The PDK used here is IHP SG13G2 with a modified .lib file: the timing, capacitance and power values were changed, while the .lef, .gds and wire RC files are unchanged. All results below are for the modified .lib, and differ from what the original PDK gives.

**src/rtl/otter_iobus_timer_if.sv**
```systemverilog
// OTTER IOBUS slave-side bus bundle for the timer peripheral.
//   iobus_addr : byte address from the MCU
//   iobus_out  : store data from the MCU
//   iobus_wr   : one-cycle store strobe
//   rd_data    : combinational read data back to the IOBUS_IN mux
//   rd_hit     : address hits a defined register, so the top level selects rd_data
interface otter_iobus_timer_if;
  logic [31:0] iobus_addr;
  logic [31:0] iobus_out;
  logic        iobus_wr;
  logic [31:0] rd_data;
  logic        rd_hit;

  modport master (
    output iobus_addr,
    output iobus_out,
    output iobus_wr,
    input  rd_data,
    input  rd_hit
  );

  modport slave (
    input  iobus_addr,
    input  iobus_out,
    input  iobus_wr,
    output rd_data,
    output rd_hit
  );
endinterface

```
**src/rtl/otter_iobus_timer.sv**
```systemverilog
// Memory-mapped timer/compare peripheral for the OTTER IOBUS.
// A prescaled counter runs up to a compare value, sets a sticky MATCH flag and,
// when enabled, raises intr for IntrHold cycles. One-shot or auto-reload.
//   clk  : system clock, rising edge
//   rst  : synchronous active-high reset
//   bus  : IOBUS slave (address/store data/strobe in, read data/hit out)
//   intr : interrupt request to the MCU
// Register map (word offsets from BaseAddr, addr[1:0] ignored):
//   0x00 CTRL [0]EN [1]AUTO_RELOAD [2]IRQ_EN
//   0x04 PRESC [15:0], tick every PRESC+1 cycles
//   0x08 CMP, 0x0C COUNT (write loads counter)
//   0x10 STATUS [0]MATCH (write 1 clears), [2:1]state
module otter_iobus_timer #(
  parameter logic [31:0] BaseAddr = 32'h1100_0100,
  parameter int unsigned IntrHold = 4
) (
  input  logic                      clk,
  input  logic                      rst,
  otter_iobus_timer_if.slave        bus,
  output logic                      intr
);

  typedef enum logic [1:0] {
    StIdle = 2'd0,
    StRun  = 2'd1,
    StDone = 2'd2
  } state_e;

  state_e      state_q;
  logic [2:0]  ctrl_q;
  logic [15:0] presc_q;
  logic [31:0] cmp_q;
  logic [31:0] count_q;
  logic        match_q;
  logic [15:0] prescaler_q;
  logic [3:0]  hold_q;
  logic        intr_q;

  logic [2:0]  word;
  logic [31:0] wdata;
  logic        hit;
  logic        wr;
  logic        wr_ctrl, wr_presc, wr_cmp, wr_count, wr_status;
  logic        stop;
  logic        tick;
  logic        match_evt;
  logic        irq_en_d;
  logic [31:0] rd_data;
  logic        unused_addr_bits;

  assign word  = bus.iobus_addr[4:2];
  assign wdata = bus.iobus_out;
  assign hit   = (bus.iobus_addr[31:5] == BaseAddr[31:5]) && (word <= 3'd4);
  assign wr    = bus.iobus_wr && hit;

  assign unused_addr_bits = ^bus.iobus_addr[1:0];

  assign wr_ctrl   = wr && (word == 3'd0);
  assign wr_presc  = wr && (word == 3'd1);
  assign wr_cmp    = wr && (word == 3'd2);
  assign wr_count  = wr && (word == 3'd3);
  assign wr_status = wr && (word == 3'd4);

  // A CTRL write clearing EN aborts the run; it beats a coincident tick so COUNT is retained.
  assign stop      = wr_ctrl && !wdata[0];
  assign tick      = (state_q == StRun) && (prescaler_q == presc_q);
  // A COUNT write on the tick edge wins and suppresses the compare.
  assign match_evt = tick && !stop && !wr_count && (count_q == cmp_q);
  // intr follows the IRQ_EN value that will be in CTRL after this edge.
  assign irq_en_d  = wr_ctrl ? wdata[2] : ctrl_q[2];

  always_comb begin
    rd_data = '0;
    if (hit) begin
      case (word)
        3'd0:    rd_data = {29'd0, ctrl_q};
        3'd1:    rd_data = {16'd0, presc_q};
        3'd2:    rd_data = cmp_q;
        3'd3:    rd_data = count_q;
        3'd4:    rd_data = {29'd0, state_q, match_q};
        default: rd_data = '0;
      endcase
    end
  end

  assign bus.rd_data = rd_data;
  assign bus.rd_hit  = hit;
  assign intr        = intr_q;

  always_ff @(posedge clk) begin
    if (rst) begin
      state_q     <= StIdle;
      ctrl_q      <= '0;
      presc_q     <= '0;
      cmp_q       <= '1;
      count_q     <= '0;
      match_q     <= 1'b0;
      prescaler_q <= '0;
      hold_q      <= '0;
      intr_q      <= 1'b0;
    end else begin
      if (wr_ctrl)  ctrl_q  <= wdata[2:0];
      // One-shot completion clears EN, overriding a same-edge CTRL write.
      if (match_evt && !ctrl_q[1]) ctrl_q[0] <= 1'b0;
      if (wr_presc) presc_q <= wdata[15:0];
      if (wr_cmp)   cmp_q   <= wdata;
      if (wr_count) count_q <= wdata;

      // Set beats a same-edge clear.
      if (match_evt)                   match_q <= 1'b1;
      else if (wr_status && wdata[0])  match_q <= 1'b0;

      unique case (state_q)
        StIdle: begin
          prescaler_q <= '0;
          if (wr_ctrl && wdata[0]) state_q <= StRun;
        end
        StRun: begin
          if (stop) begin
            state_q     <= StIdle;
            prescaler_q <= '0;
          end else if (wr_count || wr_presc || tick) begin
            prescaler_q <= '0;
          end else begin
            prescaler_q <= prescaler_q + 16'd1;
          end
          if (match_evt) begin
            if (ctrl_q[1]) count_q <= '0;
            else           state_q <= StDone;
          end else if (tick && !stop && !wr_count) begin
            count_q <= count_q + 32'd1;
          end
        end
        StDone: begin
          prescaler_q <= '0;
          if (wr_ctrl) state_q <= wdata[0] ? StRun : StIdle;
        end
        default: state_q <= StIdle;
      endcase

      // Hold counter: a new match reloads it; intr stays high until it has drained.
      if (!irq_en_d) begin
        intr_q <= 1'b0;
        hold_q <= '0;
      end else if (match_evt) begin
        intr_q <= 1'b1;
        hold_q <= 4'(IntrHold - 1);
      end else if (hold_q != 4'd0) begin
        hold_q <= hold_q - 4'd1;
      end else begin
        intr_q <= 1'b0;
      end
    end
  end

endmodule

```
**src/flat_wrapper.sv**
```systemverilog
// flat-port wrapper written by rule: the top's interface ports become plain ports
module otter_iobus_timer_flat 
#(
  parameter logic [31:0] BaseAddr = 32'h1100_0100,
  parameter int unsigned IntrHold = 4
)
  (clk, rst, intr, bus_iobus_addr, bus_iobus_out, bus_iobus_wr, bus_rd_data, bus_rd_hit);
  otter_iobus_timer_if bus_i ();
  input  logic clk;
  input  logic rst;
  output logic intr;
  input wire logic [$bits(bus_i.iobus_addr)-1:0] bus_iobus_addr;
  input wire logic [$bits(bus_i.iobus_out)-1:0] bus_iobus_out;
  input wire logic [$bits(bus_i.iobus_wr)-1:0] bus_iobus_wr;
  output wire logic [$bits(bus_i.rd_data)-1:0] bus_rd_data;
  output wire logic [$bits(bus_i.rd_hit)-1:0] bus_rd_hit;
  assign bus_i.iobus_addr = bus_iobus_addr;
  assign bus_i.iobus_out = bus_iobus_out;
  assign bus_i.iobus_wr = bus_iobus_wr;
  assign bus_rd_data = bus_i.rd_data;
  assign bus_rd_hit = bus_i.rd_hit;
  otter_iobus_timer #(.BaseAddr(BaseAddr), .IntrHold(IntrHold)) u_core (.clk(clk), .rst(rst), .bus(bus_i), .intr(intr));
endmodule
```
**config.mk**
```make
export PLATFORM = ihp-sg13g2
export DESIGN_NAME = otter_iobus_timer_flat
export DESIGN_NICKNAME = d
export VERILOG_FILES = /design/src/rtl/otter_iobus_timer_if.sv /design/src/rtl/otter_iobus_timer.sv /design/src/flat_wrapper.sv
export SDC_FILE = /design/constraint.sdc
export NUM_CORES = 1
export LEC_CHECK = 0
export BUFFER_PORTS_ARGS = -buffer_cell sg13g2_buf_2
export CORE_MARGIN = 24
export CORE_UTILIZATION = 55
export DETAILED_ROUTE_END_ITERATION = 10
export LIB_FILES = /design/modified/sg13g2_stdcell_typ_1p20V_25C.lib
export PLACE_DENSITY = 0.78
export SETUP_SLACK_MARGIN = 0.02
export SLEW_MARGIN = 15
export SYNTH_ARGS = -nofsm -noshare
export SYNTH_HDL_FRONTEND = slang
export SYNTH_SLANG_ARGS = --single-unit
export TNS_END_PERCENT = 10
```
**constraint.sdc**
```tcl
create_clock -name clk -period 4.35 [get_ports clk]
set_input_delay 0.87 -clock clk [delete_from_list [all_inputs] [get_ports clk]]
set_output_delay 0.87 -clock clk [all_outputs]
set_load 0.005 [all_outputs]
```
**ihp-sg13g2_excerpts/config.mk**
```make
# Excerpt of ihp-sg13g2/config.mk
# The design's config.mk overrides what is set with ?=.
export DONT_USE_CELLS += \
sg13g2_lgcp_1 \
sg13g2_sighold \
sg13g2_slgcp_1 \
sg13g2_dfrbp_2
export CORE_MARGIN ?= 17.5
export PLACE_DENSITY ?= 0.65
export MIN_ROUTING_LAYER    ?= Metal2
export MAX_ROUTING_LAYER    ?= Metal5
```
**ihp-sg13g2_excerpts/tech.lef**
```lef
# Excerpt of ihp-sg13g2/lef/sg13g2_tech.lef
LAYER Metal2
  TYPE ROUTING ;
  DIRECTION VERTICAL ;
  PITCH 0.48 ;
  WIDTH 0.20 ;
END Metal2
LAYER Metal3
  TYPE ROUTING ;
  DIRECTION HORIZONTAL ;
  PITCH 0.42 ;
  WIDTH 0.20 ;
END Metal3
LAYER Metal4
  TYPE ROUTING ;
  DIRECTION VERTICAL ;
  PITCH 0.48 ;
  WIDTH 0.20 ;
END Metal4
LAYER Metal5
  TYPE ROUTING ;
  DIRECTION HORIZONTAL ;
  PITCH 0.42 ;
  WIDTH 0.20 ;
END Metal5
# Excerpt of ihp-sg13g2/lef/sg13g2_stdcell.lef
SITE CoreSite
  CLASS CORE ;
  SIZE 0.48 BY 3.78 ;
END CoreSite
```
**ihp-sg13g2_excerpts/setRC.tcl**
```tcl
# Excerpt of ihp-sg13g2/setRC.tcl
# kohm/um and pF/um, for estimates until the routed wires are extracted.
set_layer_rc -layer Metal2 -resistance 2.53519E-03 -capacitance 1.69121E-04
set_layer_rc -layer Metal3 -resistance 1.54329E-03 -capacitance 1.82832E-04
set_layer_rc -layer Metal4 -resistance 6.31424E-04 -capacitance 1.66454E-04
set_layer_rc -layer Metal5 -resistance 6.84051E-04 -capacitance 8.57431E-05
set_wire_rc -signal -resistance 2.07259E-03 -capacitance 1.73072E-04
set_wire_rc -clock -resistance 2.48603E-03 -capacitance 1.44812E-04
```
**ihp-sg13g2_excerpts/modified/cells.lib**
```liberty
/* Modified .lib (not the original IHP SG13G2 values) */
/* An excerpt, not the whole library; the values are the modified ones that the flow read. Cells:
   for some kinds of gate, the type with the most instances after synthesis of run 1. Some cells of
   the worst setup path after layout of run 1 are included. Some of that path's arcs have their
   delay table, with only the index points near the path's slews and loads. The other tables are
   samples, cut to their first index points. Everything else is left out. */
/* /design/modified/sg13g2_stdcell_typ_1p20V_25C.lib (modified) */
library (sg13g2_stdcell_typ_1p20V_25C) {
  delay_model : table_lookup;
  capacitive_load_unit (1,pf);
  leakage_power_unit : "1pW";
  time_unit : "1ns";
  voltage_unit : "1V";
  input_threshold_pct_fall : 50;
  input_threshold_pct_rise : 50;
  nom_voltage : 1.2;
  output_threshold_pct_fall : 50;
  output_threshold_pct_rise : 50;
  slew_lower_threshold_pct_fall : 20;
  slew_lower_threshold_pct_rise : 20;
  slew_upper_threshold_pct_fall : 80;
  slew_upper_threshold_pct_rise : 80;
  power_lut_template (POWER_7x7ds1) {
    variable_1 : input_transition_time;
    variable_2 : total_output_net_capacitance;
  }
  lu_table_template (TIMING_DELAY_7x7ds1) {
    variable_1 : input_net_transition;
    variable_2 : total_output_net_capacitance;
  }
  power_lut_template (passive_POWER_7x1ds1) {
    variable_1 : input_transition_time;
  }
  cell (sg13g2_a21oi_1) {
    area : 9.072;
    cell_leakage_power : 242.691;
    pin (Y) {
      direction : "output";
      function : "!((A1*A2)+B1)";
      timing () {
        related_pin : "A1";
        timing_sense : negative_unate;
        timing_type : combinational;
        cell_rise (TIMING_DELAY_7x7ds1) {
          index_1 ("0.0186, 0.0966");
          index_2 ("0.001, 0.0234, 0.039");
          values ( \
            "0.068958, 0.262693, 0.395042", \
            "0.106792, 0.310408, 0.44338" \
          );
        }
      }
    }
    pin (A1) {
      direction : "input";
      capacitance : 0.0030742;
      rise_capacitance : 0.00304564;
      fall_capacitance : 0.00310276;
    }
    pin (A2) {
      direction : "input";
      capacitance : 0.00311048;
      rise_capacitance : 0.00315774;
      fall_capacitance : 0.00306322;
    }
    pin (B1) {
      direction : "input";
      capacitance : 0.00293586;
      rise_capacitance : 0.00300778;
      fall_capacitance : 0.00286395;
    }
  }
  cell (sg13g2_and2_1) {
    area : 9.072;
    cell_leakage_power : 313.751;
    pin (X) {
      direction : "output";
      function : "(A*B)";
      timing () {
        related_pin : "A";
        timing_sense : positive_unate;
        timing_type : combinational;
        cell_rise (TIMING_DELAY_7x7ds1) {
          index_1 ("0.0186, 0.0966, 0.174");
          index_2 ("0.001, 0.0234, 0.039");
          values ( \
            "0.0769051, 0.156695, 0.207391", \
            "0.114245, 0.195164, 0.245772", \
            "0.138749, 0.220626, 0.271496" \
          );
        }
      }
    }
    pin (A) {
      direction : "input";
      capacitance : 0.00335618;
      rise_capacitance : 0.00335857;
      fall_capacitance : 0.00335378;
    }
    pin (B) {
      direction : "input";
      capacitance : 0.00334768;
      rise_capacitance : 0.00341814;
      fall_capacitance : 0.00327722;
    }
  }
  cell (sg13g2_buf_1) {
    area : 7.2576;
    cell_leakage_power : 205.19;
    pin (X) {
      direction : "output";
      function : "A";
    }
    pin (A) {
      direction : "input";
      capacitance : 0.00303294;
      rise_capacitance : 0.00307226;
      fall_capacitance : 0.00299363;
    }
  }
  cell (sg13g2_buf_2) {
    area : 9.072;
    pin (X) {
      direction : "output";
      function : "A";
      timing () {
        related_pin : "A";
        timing_sense : positive_unate;
        timing_type : combinational;
        cell_rise (TIMING_DELAY_7x7ds1) {
          index_1 ("0.174, 0.3294, 0.6408");
          index_2 ("0.001, 0.0468, 0.078");
          values ( \
            "0.230757, 0.373241, 0.459057", \
            "0.299472, 0.450245, 0.534664", \
            "0.393837, 0.563988, 0.647521" \
          );
        }
      }
    }
    pin (A) {
      direction : "input";
      capacitance : 0.00350981;
      rise_capacitance : 0.00356842;
      fall_capacitance : 0.0034512;
    }
  }
  cell (sg13g2_buf_8) {
    area : 23.5872;
    pin (X) {
      direction : "output";
      function : "A";
      timing () {
        related_pin : "A";
        timing_sense : positive_unate;
        timing_type : combinational;
        cell_fall (TIMING_DELAY_7x7ds1) {
          index_1 ("0.0966, 0.174");
          index_2 ("0.001, 0.1872");
          values ( \
            "0.196388, 0.327224", \
            "0.244877, 0.379954" \
          );
        }
      }
    }
    pin (A) {
      direction : "input";
      capacitance : 0.0114781;
      rise_capacitance : 0.0116699;
      fall_capacitance : 0.0112864;
    }
  }
  cell (sg13g2_dfrbpq_1) {
    area : 48.9888;
    cell_leakage_power : 1169.08;
    pin (Q) {
      direction : "output";
      function : "IQ";
      timing () {
        related_pin : "CLK";
        timing_sense : non_unate;
        timing_type : rising_edge;
        cell_rise (TIMING_DELAY_7x7ds1) {
          index_1 ("0.0186, 0.0966");
          index_2 ("0.001, 0.0234");
          values ( \
            "0.200079, 0.283592", \
            "0.24817, 0.332419" \
          );
        }
      }
    }
    pin (CLK) {
      direction : "input";
      capacitance : 0.00304665;
      rise_capacitance : 0.00326629;
      fall_capacitance : 0.0027904;
      internal_power () {
        rise_power (passive_POWER_7x1ds1) {
          index_1 ("0.0186, 0.0966, 0.174");
          values ( \
            "0.0142504, 0.013752, 0.0137861" \
          );
        }
      }
    }
    pin (D) {
      direction : "input";
      capacitance : 0.00156158;
      rise_capacitance : 0.00155048;
      fall_capacitance : 0.00157269;
    }
    pin (RESET_B) {
      direction : "input";
      capacitance : 0.00559533;
      rise_capacitance : 0.00560625;
      fall_capacitance : 0.00558622;
    }
    ff (IQ,IQN) {
      clear : "RESET_B'";
      clocked_on : "CLK";
      next_state : "D";
    }
  }
  cell (sg13g2_inv_1) {
    area : 5.4432;
    cell_leakage_power : 91.9847;
    pin (Y) {
      direction : "output";
      function : "!(A)";
    }
    pin (A) {
      direction : "input";
      capacitance : 0.00283878;
      rise_capacitance : 0.00289001;
      fall_capacitance : 0.00278755;
    }
  }
  cell (sg13g2_inv_2) {
    area : 7.2576;
    pin (Y) {
      direction : "output";
      function : "!(A)";
      timing () {
        related_pin : "A";
        timing_sense : negative_unate;
        timing_type : combinational;
        cell_rise (TIMING_DELAY_7x7ds1) {
          index_1 ("0.0966, 0.174");
          index_2 ("0.001, 0.0468");
          values ( \
            "0.0592478, 0.22302", \
            "0.0727346, 0.281785" \
          );
        }
      }
    }
    pin (A) {
      direction : "input";
      capacitance : 0.00561813;
      rise_capacitance : 0.00571864;
      fall_capacitance : 0.00551762;
    }
  }
  cell (sg13g2_mux2_1) {
    area : 18.144;
    cell_leakage_power : 403.996;
    pin (X) {
      direction : "output";
      function : "(!S*A0)+(S*A1)";
      timing () {
        related_pin : "A0";
        timing_sense : positive_unate;
        timing_type : combinational;
        cell_rise (TIMING_DELAY_7x7ds1) {
          index_1 ("0.0186, 0.0966, 0.174");
          index_2 ("0.001, 0.0234");
          values ( \
            "0.122865, 0.232691", \
            "0.178094, 0.288438", \
            "0.215678, 0.327411" \
          );
        }
      }
      internal_power () {
        related_pin : "S";
        rise_power (POWER_7x7ds1) {
          index_1 ("0.0186, 0.0966");
          index_2 ("0.001, 0.0234");
          values ( \
            "0.0105291, 0.0109705", \
            "0.0104231, 0.0108422" \
          );
        }
      }
    }
    pin (A0) {
      direction : "input";
      capacitance : 0.00372594;
      rise_capacitance : 0.00378283;
      fall_capacitance : 0.00366903;
    }
    pin (A1) {
      direction : "input";
      capacitance : 0.00386538;
      rise_capacitance : 0.00392205;
      fall_capacitance : 0.00380871;
    }
    pin (S) {
      direction : "input";
      capacitance : 0.00676742;
      rise_capacitance : 0.00682943;
      fall_capacitance : 0.0067054;
    }
  }
  cell (sg13g2_nand2_1) {
    area : 7.2576;
    cell_leakage_power : 225.05;
    pin (Y) {
      direction : "output";
      function : "!(A*B)";
    }
    pin (A) {
      direction : "input";
      capacitance : 0.00303023;
      rise_capacitance : 0.00307402;
      fall_capacitance : 0.00298643;
    }
    pin (B) {
      direction : "input";
      capacitance : 0.00312703;
      rise_capacitance : 0.00325083;
      fall_capacitance : 0.00300321;
    }
  }
  cell (sg13g2_nand2_2) {
    area : 10.8864;
    pin (Y) {
      direction : "output";
      function : "!(A*B)";
      timing () {
        related_pin : "A";
        timing_sense : negative_unate;
        timing_type : combinational;
        cell_fall (TIMING_DELAY_7x7ds1) {
          index_1 ("0.0186, 0.0966, 0.174");
          index_2 ("0.001, 0.0468");
          values ( \
            "0.0527421, 0.244125", \
            "0.092462, 0.322781", \
            "0.114873, 0.391102" \
          );
        }
      }
    }
    pin (A) {
      direction : "input";
      capacitance : 0.0058712;
      rise_capacitance : 0.00596843;
      fall_capacitance : 0.00577398;
    }
    pin (B) {
      direction : "input";
      capacitance : 0.00599879;
      rise_capacitance : 0.00624993;
      fall_capacitance : 0.00574765;
    }
  }
  cell (sg13g2_nand4_1) {
    area : 10.8864;
    pin (Y) {
      direction : "output";
      function : "!(A*B*C*D)";
      timing () {
        related_pin : "D";
        timing_sense : negative_unate;
        timing_type : combinational;
        cell_fall (TIMING_DELAY_7x7ds1) {
          index_1 ("0.174, 0.3294");
          index_2 ("0.001, 0.0234");
          values ( \
            "0.24035, 0.595528", \
            "0.289731, 0.672628" \
          );
        }
      }
    }
    pin (A) {
      direction : "input";
      capacitance : 0.00301458;
      rise_capacitance : 0.00304759;
      fall_capacitance : 0.00298156;
    }
    pin (B) {
      direction : "input";
      capacitance : 0.00316086;
      rise_capacitance : 0.00326233;
      fall_capacitance : 0.00305937;
    }
    pin (C) {
      direction : "input";
      capacitance : 0.00318052;
      rise_capacitance : 0.00329534;
      fall_capacitance : 0.00306571;
    }
    pin (D) {
      direction : "input";
      capacitance : 0.00314931;
      rise_capacitance : 0.00327733;
      fall_capacitance : 0.00302129;
    }
  }
  cell (sg13g2_nor2_1) {
    area : 7.2576;
    cell_leakage_power : 176.627;
    pin (Y) {
      direction : "output";
      function : "!(A+B)";
      timing () {
        related_pin : "A";
        timing_sense : negative_unate;
        timing_type : combinational;
        cell_rise (TIMING_DELAY_7x7ds1) {
          index_1 ("0.0186, 0.0966");
          index_2 ("0.001, 0.0234");
          values ( \
            "0.0750867, 0.309521", \
            "0.117443, 0.365232" \
          );
        }
      }
    }
    pin (A) {
      direction : "input";
      capacitance : 0.00316231;
      rise_capacitance : 0.00313267;
      fall_capacitance : 0.00319195;
    }
    pin (B) {
      direction : "input";
      capacitance : 0.00303582;
      rise_capacitance : 0.00311248;
      fall_capacitance : 0.00295915;
    }
  }
  cell (sg13g2_o21ai_1) {
    area : 9.072;
    cell_leakage_power : 215.288;
    pin (Y) {
      direction : "output";
      function : "!((A1+A2)*B1)";
      timing () {
        related_pin : "A1";
        timing_sense : negative_unate;
        timing_type : combinational;
        cell_rise (TIMING_DELAY_7x7ds1) {
          index_1 ("0.0186, 0.0966");
          index_2 ("0.001, 0.0234");
          values ( \
            "0.078873, 0.26388", \
            "0.112511, 0.302118" \
          );
        }
      }
    }
    pin (A1) {
      direction : "input";
      capacitance : 0.00354013;
      rise_capacitance : 0.00363739;
      fall_capacitance : 0.00344287;
    }
    pin (A2) {
      direction : "input";
      capacitance : 0.00350763;
      rise_capacitance : 0.00370392;
      fall_capacitance : 0.00331134;
    }
    pin (B1) {
      direction : "input";
      capacitance : 0.00337011;
      rise_capacitance : 0.0034646;
      fall_capacitance : 0.00327562;
    }
  }
  cell (sg13g2_or2_1) {
    area : 9.072;
    cell_leakage_power : 303.323;
    pin (X) {
      direction : "output";
      function : "(A+B)";
    }
    pin (A) {
      direction : "input";
      capacitance : 0.00303656;
      rise_capacitance : 0.00302494;
      fall_capacitance : 0.00304817;
    }
    pin (B) {
      direction : "input";
      capacitance : 0.00282546;
      rise_capacitance : 0.00288922;
      fall_capacitance : 0.00276168;
    }
  }
  cell (sg13g2_or3_1) {
    area : 12.7008;
    pin (X) {
      direction : "output";
      function : "(A+B+C)";
      timing () {
        related_pin : "B";
        timing_sense : positive_unate;
        timing_type : combinational;
        cell_fall (TIMING_DELAY_7x7ds1) {
          index_1 ("0.174, 0.3294, 0.6408");
          index_2 ("0.001, 0.0234, 0.039");
          values ( \
            "0.350795, 0.502932, 0.57916", \
            "0.414109, 0.572834, 0.650058", \
            "0.501506, 0.673659, 0.753337" \
          );
        }
      }
    }
    pin (A) {
      direction : "input";
      capacitance : 0.0031909;
      rise_capacitance : 0.00320392;
      fall_capacitance : 0.0031779;
    }
    pin (B) {
      direction : "input";
      capacitance : 0.00310898;
      rise_capacitance : 0.00315419;
      fall_capacitance : 0.00306378;
    }
    pin (C) {
      direction : "input";
      capacitance : 0.00295579;
      rise_capacitance : 0.00307425;
      fall_capacitance : 0.00283734;
    }
  }
  cell (sg13g2_tiehi) {
    area : 7.2576;
    cell_leakage_power : 99.293;
    pin (L_HI) {
      direction : "output";
      function : "1";
    }
  }
  cell (sg13g2_xnor2_1) {
    area : 14.5152;
    cell_leakage_power : 290.203;
    pin (Y) {
      direction : "output";
      function : "!(A^B)";
      timing () {
        related_pin : "A";
        timing_sense : non_unate;
        timing_type : combinational;
        cell_rise (TIMING_DELAY_7x7ds1) {
          index_1 ("0.0186, 0.0966, 0.174");
          index_2 ("0.001, 0.0234, 0.039");
          values ( \
            "0.0995449, 0.341139, 0.505715", \
            "0.149946, 0.400007, 0.565249", \
            "0.181256, 0.450852, 0.617521" \
          );
        }
      }
      internal_power () {
        related_pin : "B";
        rise_power (POWER_7x7ds1) {
          index_1 ("0.0186, 0.0966, 0.174");
          index_2 ("0.001, 0.0234, 0.039");
          values ( \
            "0.0104206, 0.0103773, 0.0101409", \
            "0.00997889, 0.0101854, 0.0101352", \
            "0.0099862, 0.0102037, 0.0101316" \
          );
        }
      }
    }
    pin (A) {
      direction : "input";
      capacitance : 0.00668993;
      rise_capacitance : 0.00672943;
      fall_capacitance : 0.00665043;
    }
    pin (B) {
      direction : "input";
      capacitance : 0.00605509;
      rise_capacitance : 0.00608044;
      fall_capacitance : 0.00602974;
    }
  }
}
```
# results with the modified .lib
* Yosys cells after proc, flatten, opt, wreduce, memory -nomap -nowiden
Index checks and enable logic that the tools add are counted.
Widths: inputs -> output; s select.
** Storage, ports and cells
- Flip-flop bits (word level) :: 107
- Logic and storage cells :: 84
** Operators by class
- Bitwise operators :: 1
- Reduce and logical (&&, ||, !) cells :: 32
- Muxes and demuxes :: 24
- $add $sub $neg :: 3
- Magnitude comparators :: 1
- Equality and inequality tests :: 12
** Operator list (count)
- $mux 32 :: 6
- $pmux 32 s5 :: 1
- $add 32x1->32 const B :: 1
- $eq 32x32->1 :: 1
- $mux 16 :: 2
- $pmux 16 s2 :: 1
- $eq 27x24->1 const B :: 1
- $add 16x1->16 const B :: 1
- $eq 16x16->1 :: 1
- $logic_and 1x1->1 :: 15
- $mux 2 :: 7
- $eq 3x2->1 const B :: 2
- $mux 1 :: 6
- $ne 2x1->1 const B :: 3
- $pmux 2 s3 :: 1
- $reduce_bool 2->1 :: 3
- $reduce_or 2->1 :: 3
- $logic_not 1->1 :: 4
- $reduce_bool 4->1 :: 1
- $sub 4x1->4 const B :: 1
- $eq 3x1->1 const B :: 1
- $eq 3x3->1 const B :: 1
- $le 3x3->1 const B :: 1
- $logic_not 3->1 :: 1
- 7 further kinds :: 8

* Logic depth before layout (Yosys ltp)
Gate-level depths: netlist of run 1.
- Depth in word-level cells :: 11
- Gate-level depth with buffers :: 11
- Gate-level depth less buffers :: 8

* Worst setup path after synthesis of run 1
No wires, ideal clock.
- Path type :: input to output
- Start point :: input port bus_iobus_addr[21]
- End point :: output port bus_rd_data[10]
- Arrival :: 3031 ps
- Data required time :: 3480 ps
- Buffers on the path :: 1
- Setup slack :: 449 ps
- Stages :: 7
- Path through :: nor4_1 > nand4_1 > or3_1 > inv_1 > nand2_1 > buf_1 > nor2_1
** On the way
- Cells in the longest elaborated chain, start to end :: 3
** RTL lines
- start, declared :: RTL line flat_wrapper.sv:12 : input wire logic [$bits(bus_i.iobus_addr)-1:0] bus_iobus_addr;
- $eq 27x24->1 :: RTL line otter_iobus_timer.sv:53 : assign hit = (bus.iobus_addr[31:5] == BaseAddr[31:5]) && (word <= 3'd4);
- $logic_and 1x1->1 :: RTL line otter_iobus_timer.sv:53
- via bus_rd_hit :: RTL line flat_wrapper.sv:16 : output wire logic [$bits(bus_i.rd_hit)-1:0] bus_rd_hit;
- $mux 32 :: RTL line otter_iobus_timer.sv:74 : if (hit) begin
- end, declared :: RTL line flat_wrapper.sv:15 : output wire logic [$bits(bus_i.rd_data)-1:0] bus_rd_data;
The timed path passes the listed nets, and every way through them passes these cells.

* Worst setup path after layout of run 1
- Start point :: input port bus_iobus_addr[21]
- End point :: output port bus_rd_data[10]
** On the way
- Cells in the longest elaborated chain, start to end :: 3
** RTL lines (RTL line)
- $eq 27x24->1 :: otter_iobus_timer.sv:53
- $logic_and 1x1->1 :: otter_iobus_timer.sv:53
- $mux 32 :: otter_iobus_timer.sv:74
No other way between the ends.

* The excerpt's cells in the synthesized netlist of run 1
** Cells by type
- dfrbpq_1 :: count 107, total area 5241.8 µm²
- nand2_1 :: count 79, total area 573.4 µm²
- a21oi_1 :: count 60, total area 544.3 µm²
- mux2_1 :: count 59, total area 1070.5 µm²
- xnor2_1 :: count 57, total area 827.4 µm²
- nor2_1 :: count 55, total area 399.2 µm²
- or2_1 :: count 40, total area 362.9 µm²
- buf_1 :: count 37, total area 268.5 µm²
- nand4_1 :: count 29, total area 315.7 µm²
- o21ai_1 :: count 24, total area 217.7 µm²
- buf_2 :: count 16, total area 145.2 µm²
- inv_1 :: count 16, total area 87.1 µm²
- and2_1 :: count 11, total area 99.8 µm²
- buf_8 :: count 2, total area 47.2 µm²
- or3_1 :: count 2, total area 25.4 µm²
- nand2_2 :: count 1, total area 10.9 µm²
- tiehi :: count 1, total area 7.3 µm²
- types not in the excerpt (17) :: count 206, total area 2338.7 µm²
- all cells :: count 802, total area 12582.8 µm²

* Slew, load and delay along the final worst setup path of run 1
Loads are pin plus wire capacitance. Wire resistance can move a delay away from a plain table lookup.
** Start of the path
- Path type :: input to output
- Input arrival :: 0.8700 ns
** Arcs
- buf_2 :: pins A->X, edges fall->fall, wire delay to the input 0.0000 ns, input transition 0.0001 ns, load 0.0085 pF, arc delay 0.1224 ns
- nor4_2 :: pins A->Y, edges fall->rise, wire delay to the input 0.0001 ns, input transition 0.0494 ns, load 0.0064 pF, arc delay 0.2751 ns
- nand4_1 :: pins D->Y, edges rise->fall, wire delay to the input 0.0001 ns, input transition 0.2075 ns, load 0.0125 pF, arc delay 0.4360 ns
- or3_1 :: pins B->X, edges fall->fall, wire delay to the input 0.0001 ns, input transition 0.3369 ns, load 0.0131 pF, arc delay 0.5020 ns
- inv_2 :: pins A->Y, edges fall->rise, wire delay to the input 0.0001 ns, input transition 0.1372 ns, load 0.0108 pF, arc delay 0.1065 ns
- nand2_2 :: pins A->Y, edges rise->fall, wire delay to the input 0.0001 ns, input transition 0.0839 ns, load 0.0160 pF, arc delay 0.1591 ns
- buf_8 :: pins A->X, edges fall->fall, wire delay to the input 0.0003 ns, input transition 0.1272 ns, load 0.0395 pF, arc delay 0.2426 ns
- buf_2 :: pins A->X, edges fall->fall, wire delay to the input 0.0011 ns, input transition 0.0647 ns, load 0.0124 pF, arc delay 0.1920 ns
- nor2_1 :: pins A->Y, edges fall->rise, wire delay to the input 0.0001 ns, input transition 0.0634 ns, load 0.0067 pF, arc delay 0.1612 ns
- buf_2 :: pins A->X, edges rise->rise, wire delay to the input 0.0001 ns, input transition 0.1818 ns, load 0.0111 pF, arc delay 0.2656 ns
** At the end point
- Arrival :: 3.3347 ns
- Data required time :: 3.4800 ns
- Setup slack :: 0.1453 ns

# results with the modified .lib
==> results.toml, run 1 <==
[yosys]
synth_common_cells = "dfrbpq_1, nand2_1, a21oi_1"
syn_area_um2 = 12600
yosysWarnings = 1
postSynthCellCount = 802
ys_ff_latch = 107
syn_avg_cell_area_um2 = 15.7
synth_cell_types = 34
synth_area_leaders = "dfrbpq_1, mux2_1, xnor2_1, nand2_1, a21oi_1"
synth.most_common_cell = "dfrbpq_1"
synth_top_area_share_pct = 41.7
ys.flop_type = "dfrbpq_1"
yosysTopAreaCell = "dfrbpq_1"
yosysSeqAreaShare_pct = 41.7

[timing]
drv_fanout = 1
setup-violations-final = 0
fin_skew_ns = 0.00437
hold_violations = 0
postLayoutSetupSlackWorst_ns = 0.145
tightest_slew_ns = 0.759
period_minus_slack_ns = 4.20
slew_headroom_pct = 69.7
finalMaxSlewViolations = 0
fin_crit_sh_pct = 96.7
rsz0062_at_grt = "true"
timing.fmax_mhz = 238

[global_routing]
grt_pass1_wl_um = 43700
track_usage_pct = 9.67
antenna_found_initial = 0
grt_max_degree = 17
gr-total-overflow = 0
grt_pass1_vias = 6457

[run]
cap_violations = 0

[cells_and_area]
area_growth_pct = 22.6
antenna_cells = 0
stdcell_area_um2 = 15400
stdcell_count = 1061
layout-drive-gt1-share_pct = 15.5
final_net_count = 1125

[pwr]
switchingPower_mw = 0.380
switching_share_pct = 13.6
seqPwrFrac_pct = 58.6
p_comb_share_pct = 3.2
powerDensity_nw_per_um2 = 181
p_int_mw = 2.41
leakage_nw = 937
peakVddDrop_v = 0.00393
power_frac_clock_pct = 38.2

[floorplanning]
nWellTaps = 0
initial_core_util_pct = 56.5
die_h_um = 199
placementRows = 39
pin_count = 101
dieArea_um2 = 39700
die_x_um = 199
core_um2 = 22300

[critical_path]
cp_max_fo = 5
crit_path_end_kind = "output pin"
criticalPathCategory = "in2out"
setup.worst_path.end = "bus_rd_data[10]"
required_ns = 3.48
timing.rr.start = "u_core.count_q[14]"
r2r_cells = 9
cp-start-kind = "primary input"
r2r_end = "u_core.count_q[22]"
reg2reg_slack_ns = 0.60
cp-startpoint = "bus_iobus_addr[21]"
arrival_ns = 3.33

[clock_tree]
cts_tree = "done"
clock_latency_ns = 0.76
clk_pin_slew_ns = 0.08
htree_levels = 4
clk_path_buf_depth = 2
cts_sinks = 107
cts_hold_buf = 0
clockRootBuffer = "buf_8"
cts_buffers = 17

[placement]
dp_slack_ns = -0.0787
post_dp_cell_area_um2 = 14500
place_inst = 1030
post-dp-hpwl_um = 22600
gp_congestion = 0.607
io_buffers = 98

[detailed_routing]
vias = 6460
post_drt_wl_per_cell_um = 26.8
vias_per_cell = 6.09
drcViolationCount = 0
dr.pass1.iters = 5
wirelength_um = 28400
ant_nets = 0
drt_iter0_markers = 411

[run_status]
status = "finished with violations"
violations = "fanout limit"

[hold_path]
min_path_type = "in2reg"
hold_path.startpoint = "bus_iobus_out[25]"
-- power by group through the flow --
stage / Clock, mW / Combinational, mW / Sequential (mW)
floorplan: 0 / 0.0434 / 1.68
global placement: 0 / 0.0851 / 1.68
detailed placement: 0 / 0.0859 / 1.68
CTS: 1.08 / 0.0862 / 1.63
global route: 1.12 / 0.0975 / 1.63
finish: 1.07 / 0.0895 / 1.64
-- layer usage --
metal	GRT usage, %	up-vias	routed length, µm
Metal4	0	2	837
Metal5	0	-	15
Metal1	-	3327	-
Metal2	23.3	2962	14100
Metal3	16.1	169	13400
-- timing repair --
item / 4_1_cts / 5_1_grt
resized for setup: 3 / 15
hold endpoints to repair: 0 / 0
pin swaps: 3 / 7
endpoints found under the setup margin: 15 / 96
setup buffers: 5 / 5
-- metrics by stage --
stage	setup TNS (ns)	power, mW	utilization (%)	hold slack (ns)
global placement	-0.00953	1.76	64.9	0.453
CTS	0	2.80	68.7	0.410
finish	0	2.79	69.2	0.446
detailed placement	-0.942	1.76	64.9	0.457
floorplan	0	1.72	-	0.414
global route	-0.107	2.85	69.2	0.425
-- area by class of cell --
type / count / area, µm²
clock buffer: 22 / 786
inverter: 16 / 88.9
multi-input combinational: 617 / 6750
tie: 107 / 777
fill: 1117 / 6850
timing repair buffer: 192 / 1800
sequential: 107 / 5240
-- registers in the layout, indices dropped and copies added (netlist names) --
name,count
u_core.intr,1
u_core.presc_q,16
u_core.state_q,2
u_core.match_q,1
u_core.cmp_q,32
u_core.prescaler_q,16
u_core.ctrl_q,3
u_core.hold_q,4
u_core.count_q,32
-- worst min path at each step --
stage,endpoint,cells after the start
2_1_floorplan,u_core.match_q,2
3_3_place_gp,u_core.ctrl_q[0],2
3_5_place_dp,u_core.intr,2
4_1_cts,u_core.count_q[25],3
5_1_grt,u_core.count_q[28],3
6_report,u_core.count_q[25],3
-- kinds of logic after synthesis --
family / Yosys count / synth area share [%]
other cells: 1 / 0.0577
buf+inv: 77 / 5.05
flops: 107 / 41.7
xor+xnor: 75 / 8.65
compound gates: 146 / 11.7
mux: 59 / 8.51
simple gates: 337 / 24.3
-- cell usage in the layout (no fill, tap or decap), types with 11 or more instances in the layout --
master / n
nand4_1: 29
a22oi_1: 50
o21ai_1: 24
inv_1: 15
nor4_1: 13
tiehi: 107
nor2b_1: 15
mux2_1: 59
xor2_1: 18
buf_16: 16
nor3_1: 29
buf_2: 120
dfrbpq_1: 107
or2_1: 40
nor2_1: 54
nand2_1: 78
xnor2_1: 57
a21oi_1: 60
buf_8: 11
nand3_1: 26
buf_1: 64
and2_1: 11
-- critical path: stages --
cell     delay [ns]
buf_2          0.12
nor4_2         0.28
nand4_1        0.44
or3_1          0.50
inv_2          0.11
nand2_2        0.16
buf_8          0.24
buf_2          0.19
nor2_1         0.16
buf_2          0.27
Power figures use the tool's default switching activity.
==> run 2: changes to the inputs <==
--- a/config.mk
+++ b/config.mk
@@ -8,8 +8,10 @@
 export BUFFER_PORTS_ARGS = -buffer_cell sg13g2_buf_2
 export CORE_MARGIN = 24
 export CORE_UTILIZATION = 55
+export CTS_BUF_LIST = sg13g2_buf_4 sg13g2_buf_8 sg13g2_buf_16
 export DETAILED_ROUTE_END_ITERATION = 10
 export LIB_FILES = /design/modified/sg13g2_stdcell_typ_1p20V_25C.lib
+export MAX_ROUTING_LAYER = Metal4
 export PLACE_DENSITY = 0.78
 export SETUP_SLACK_MARGIN = 0.02
 export SLEW_MARGIN = 15
# results with the modified .lib
==> results.toml, run 2 (synthesis results as in run 1) <==
[global_routing]
antenna_found_initial = 0
track_usage_pct = 13.4
grt_pass1_wl_um = 43800
grt_max_degree = 17
grt_pass1_vias = 6504
gr-total-overflow = 0

[clock_tree]
clockRootBuffer = "buf_8"
clock_latency_ns = 0.76
clk_pin_slew_ns = 0.08
htree_levels = 4
clk_path_buf_depth = 2
cts_tree = "done"
cts_buffers = 17
cts_hold_buf = 0
cts_sinks = 107

[cells_and_area]
largestRegisters = "u_core.cmp_q x32, u_core.count_q x32"
fin_util_pct = 69.2
stdcell_count = 1061
final_net_count = 1125
nFillCells = 1123
antenna_cells = 0
layout_common_cells = "buf_2, dfrbpq_1, tiehi"
layout.cells.most_common = "buf_2"
layout-drive-gt1-share_pct = 15.5
area_growth_pct = 22.5
stdcell_area_um2 = 15400

[critical_path]
criticalPathCategory = "in2out"
arrival_ns = 3.37
cp-start-kind = "primary input"
r2r_cells = 8
crit_path_end_kind = "output pin"
cp_max_fo = 5
required_ns = 3.48

[timing]
finalMaxSlewViolations = 0
slew_headroom_pct = 70.1
drv_fanout = 1
fin_hold_ws_ns = 0.446
postLayoutSetupSlackWorst_ns = 0.109
tightest_slew_ns = 0.750
timing.fmax_mhz = 236
fin_setup_tns_ns = 0
rsz0062_at_grt = "true"
fin_crit_sh_pct = 97.5
hold_violations = 0
fin_skew_ns = 0.00413
period_minus_slack_ns = 4.24
setup-violations-final = 0

[pwr]
seqPwrFrac_pct = 58.8
peakVddDrop_v = 0.00391
powerDensity_nw_per_um2 = 180
total_power_mw = 2.78
switchingPower_mw = 0.379
power_frac_clock_pct = 38.0
p_comb_share_pct = 3.2
p_int_mw = 2.40
switching_share_pct = 13.6
leakage_nw = 938

[detailed_routing]
routed-wl-metal3_um = 13500
post_drt_wl_per_cell_um = 26.8
wl_metal4_um = 822
ant_nets = 0
metal2Wirelength_um = 14100
vias = 6442
vias_per_cell = 6.07
drcViolationCount = 0
drt_iter0_markers = 381
maxUsedRoutingLayer = "Metal4"
dr.pass1.iters = 4
wirelength_um = 28400

[floorplanning]
core_um2 = 22300
dieArea_um2 = 39700
initial_core_util_pct = 56.5
placementRows = 39
nWellTaps = 0
pin_count = 101
die_h_um = 199
die_x_um = 199

[run_status]
status = "finished with violations"
violations = "fanout limit"

[placement]
post_dp_cell_area_um2 = 14500
io_buffers = 98
gp_congestion = 0.745
dp_slack_ns = -0.0787
post-dp-hpwl_um = 22600
place_inst = 1030

[hold_path]
min_path_type = "in2reg"
holdPathStages = 3

[run]
cap_violations = 0
run 2: cell count changes in the layout (fill, tap and decap cells not counted), sizes merged:
cell | before | now
inv | 16 | 21
buf | 214 | 209
run 2: repair_timing:
action | CTS | global route
pin swaps | 3 | 7
setup endpoints to repair | 15 | 96
setup buffers | 5 | 5
gates resized for setup | 3 | 15
run 2: final cells by class:
type	count	area, µm²	area share (%)
clock buffers	17	749	4.86
repair buffers	192	1790	11.6
tie cells	107	777	5.04
inverters	16	88.9	0.577
flip-flops and latches	107	5240	34.0
clock inverters	5	27.2	0.177
multi-input cells	617	6750	43.8
run 2: power groups by stage:
stage | Clock [mW] | Sequential, mW | Combinational [mW]
2_1_floorplan | 0 | 1.68 | 0.0434
3_3_place_gp | 0 | 1.68 | 0.0851
3_5_place_dp | 0 | 1.68 | 0.0859
4_1_cts | 1.07 | 1.63 | 0.0862
5_1_grt | 1.11 | 1.63 | 0.0976
6_report | 1.06 | 1.64 | 0.0898
run 2: final timing paths:
kind | startpoint | end | slack (ns)
min reg2reg | u_core.intr | u_core.intr | 0.47
min | bus_iobus_out[25] | u_core.count_q[25] | 0.45
max reg2reg | u_core.prescaler_q[5] | u_core.count_q[13] | 0.60
max | bus_iobus_addr[21] | bus_rd_data[10] | 0.11
run 2: metal layers:
metal   up-vias  track usage, %
Metal1     3332               -
Metal2     2937            23.5
Metal3      173            16.0
Metal4        0               0
Metal5        -               -
run 2: worst max-delay path, cell delays in order:
cell	delay (ns)
buf_2	0.12
nor4_2	0.28
nand4_1	0.44
or3_1	0.50
inv_2	0.11
nand2_2	0.16
buf_8	0.24
buf_1	0.20
nor2_1	0.19
buf_2	0.27
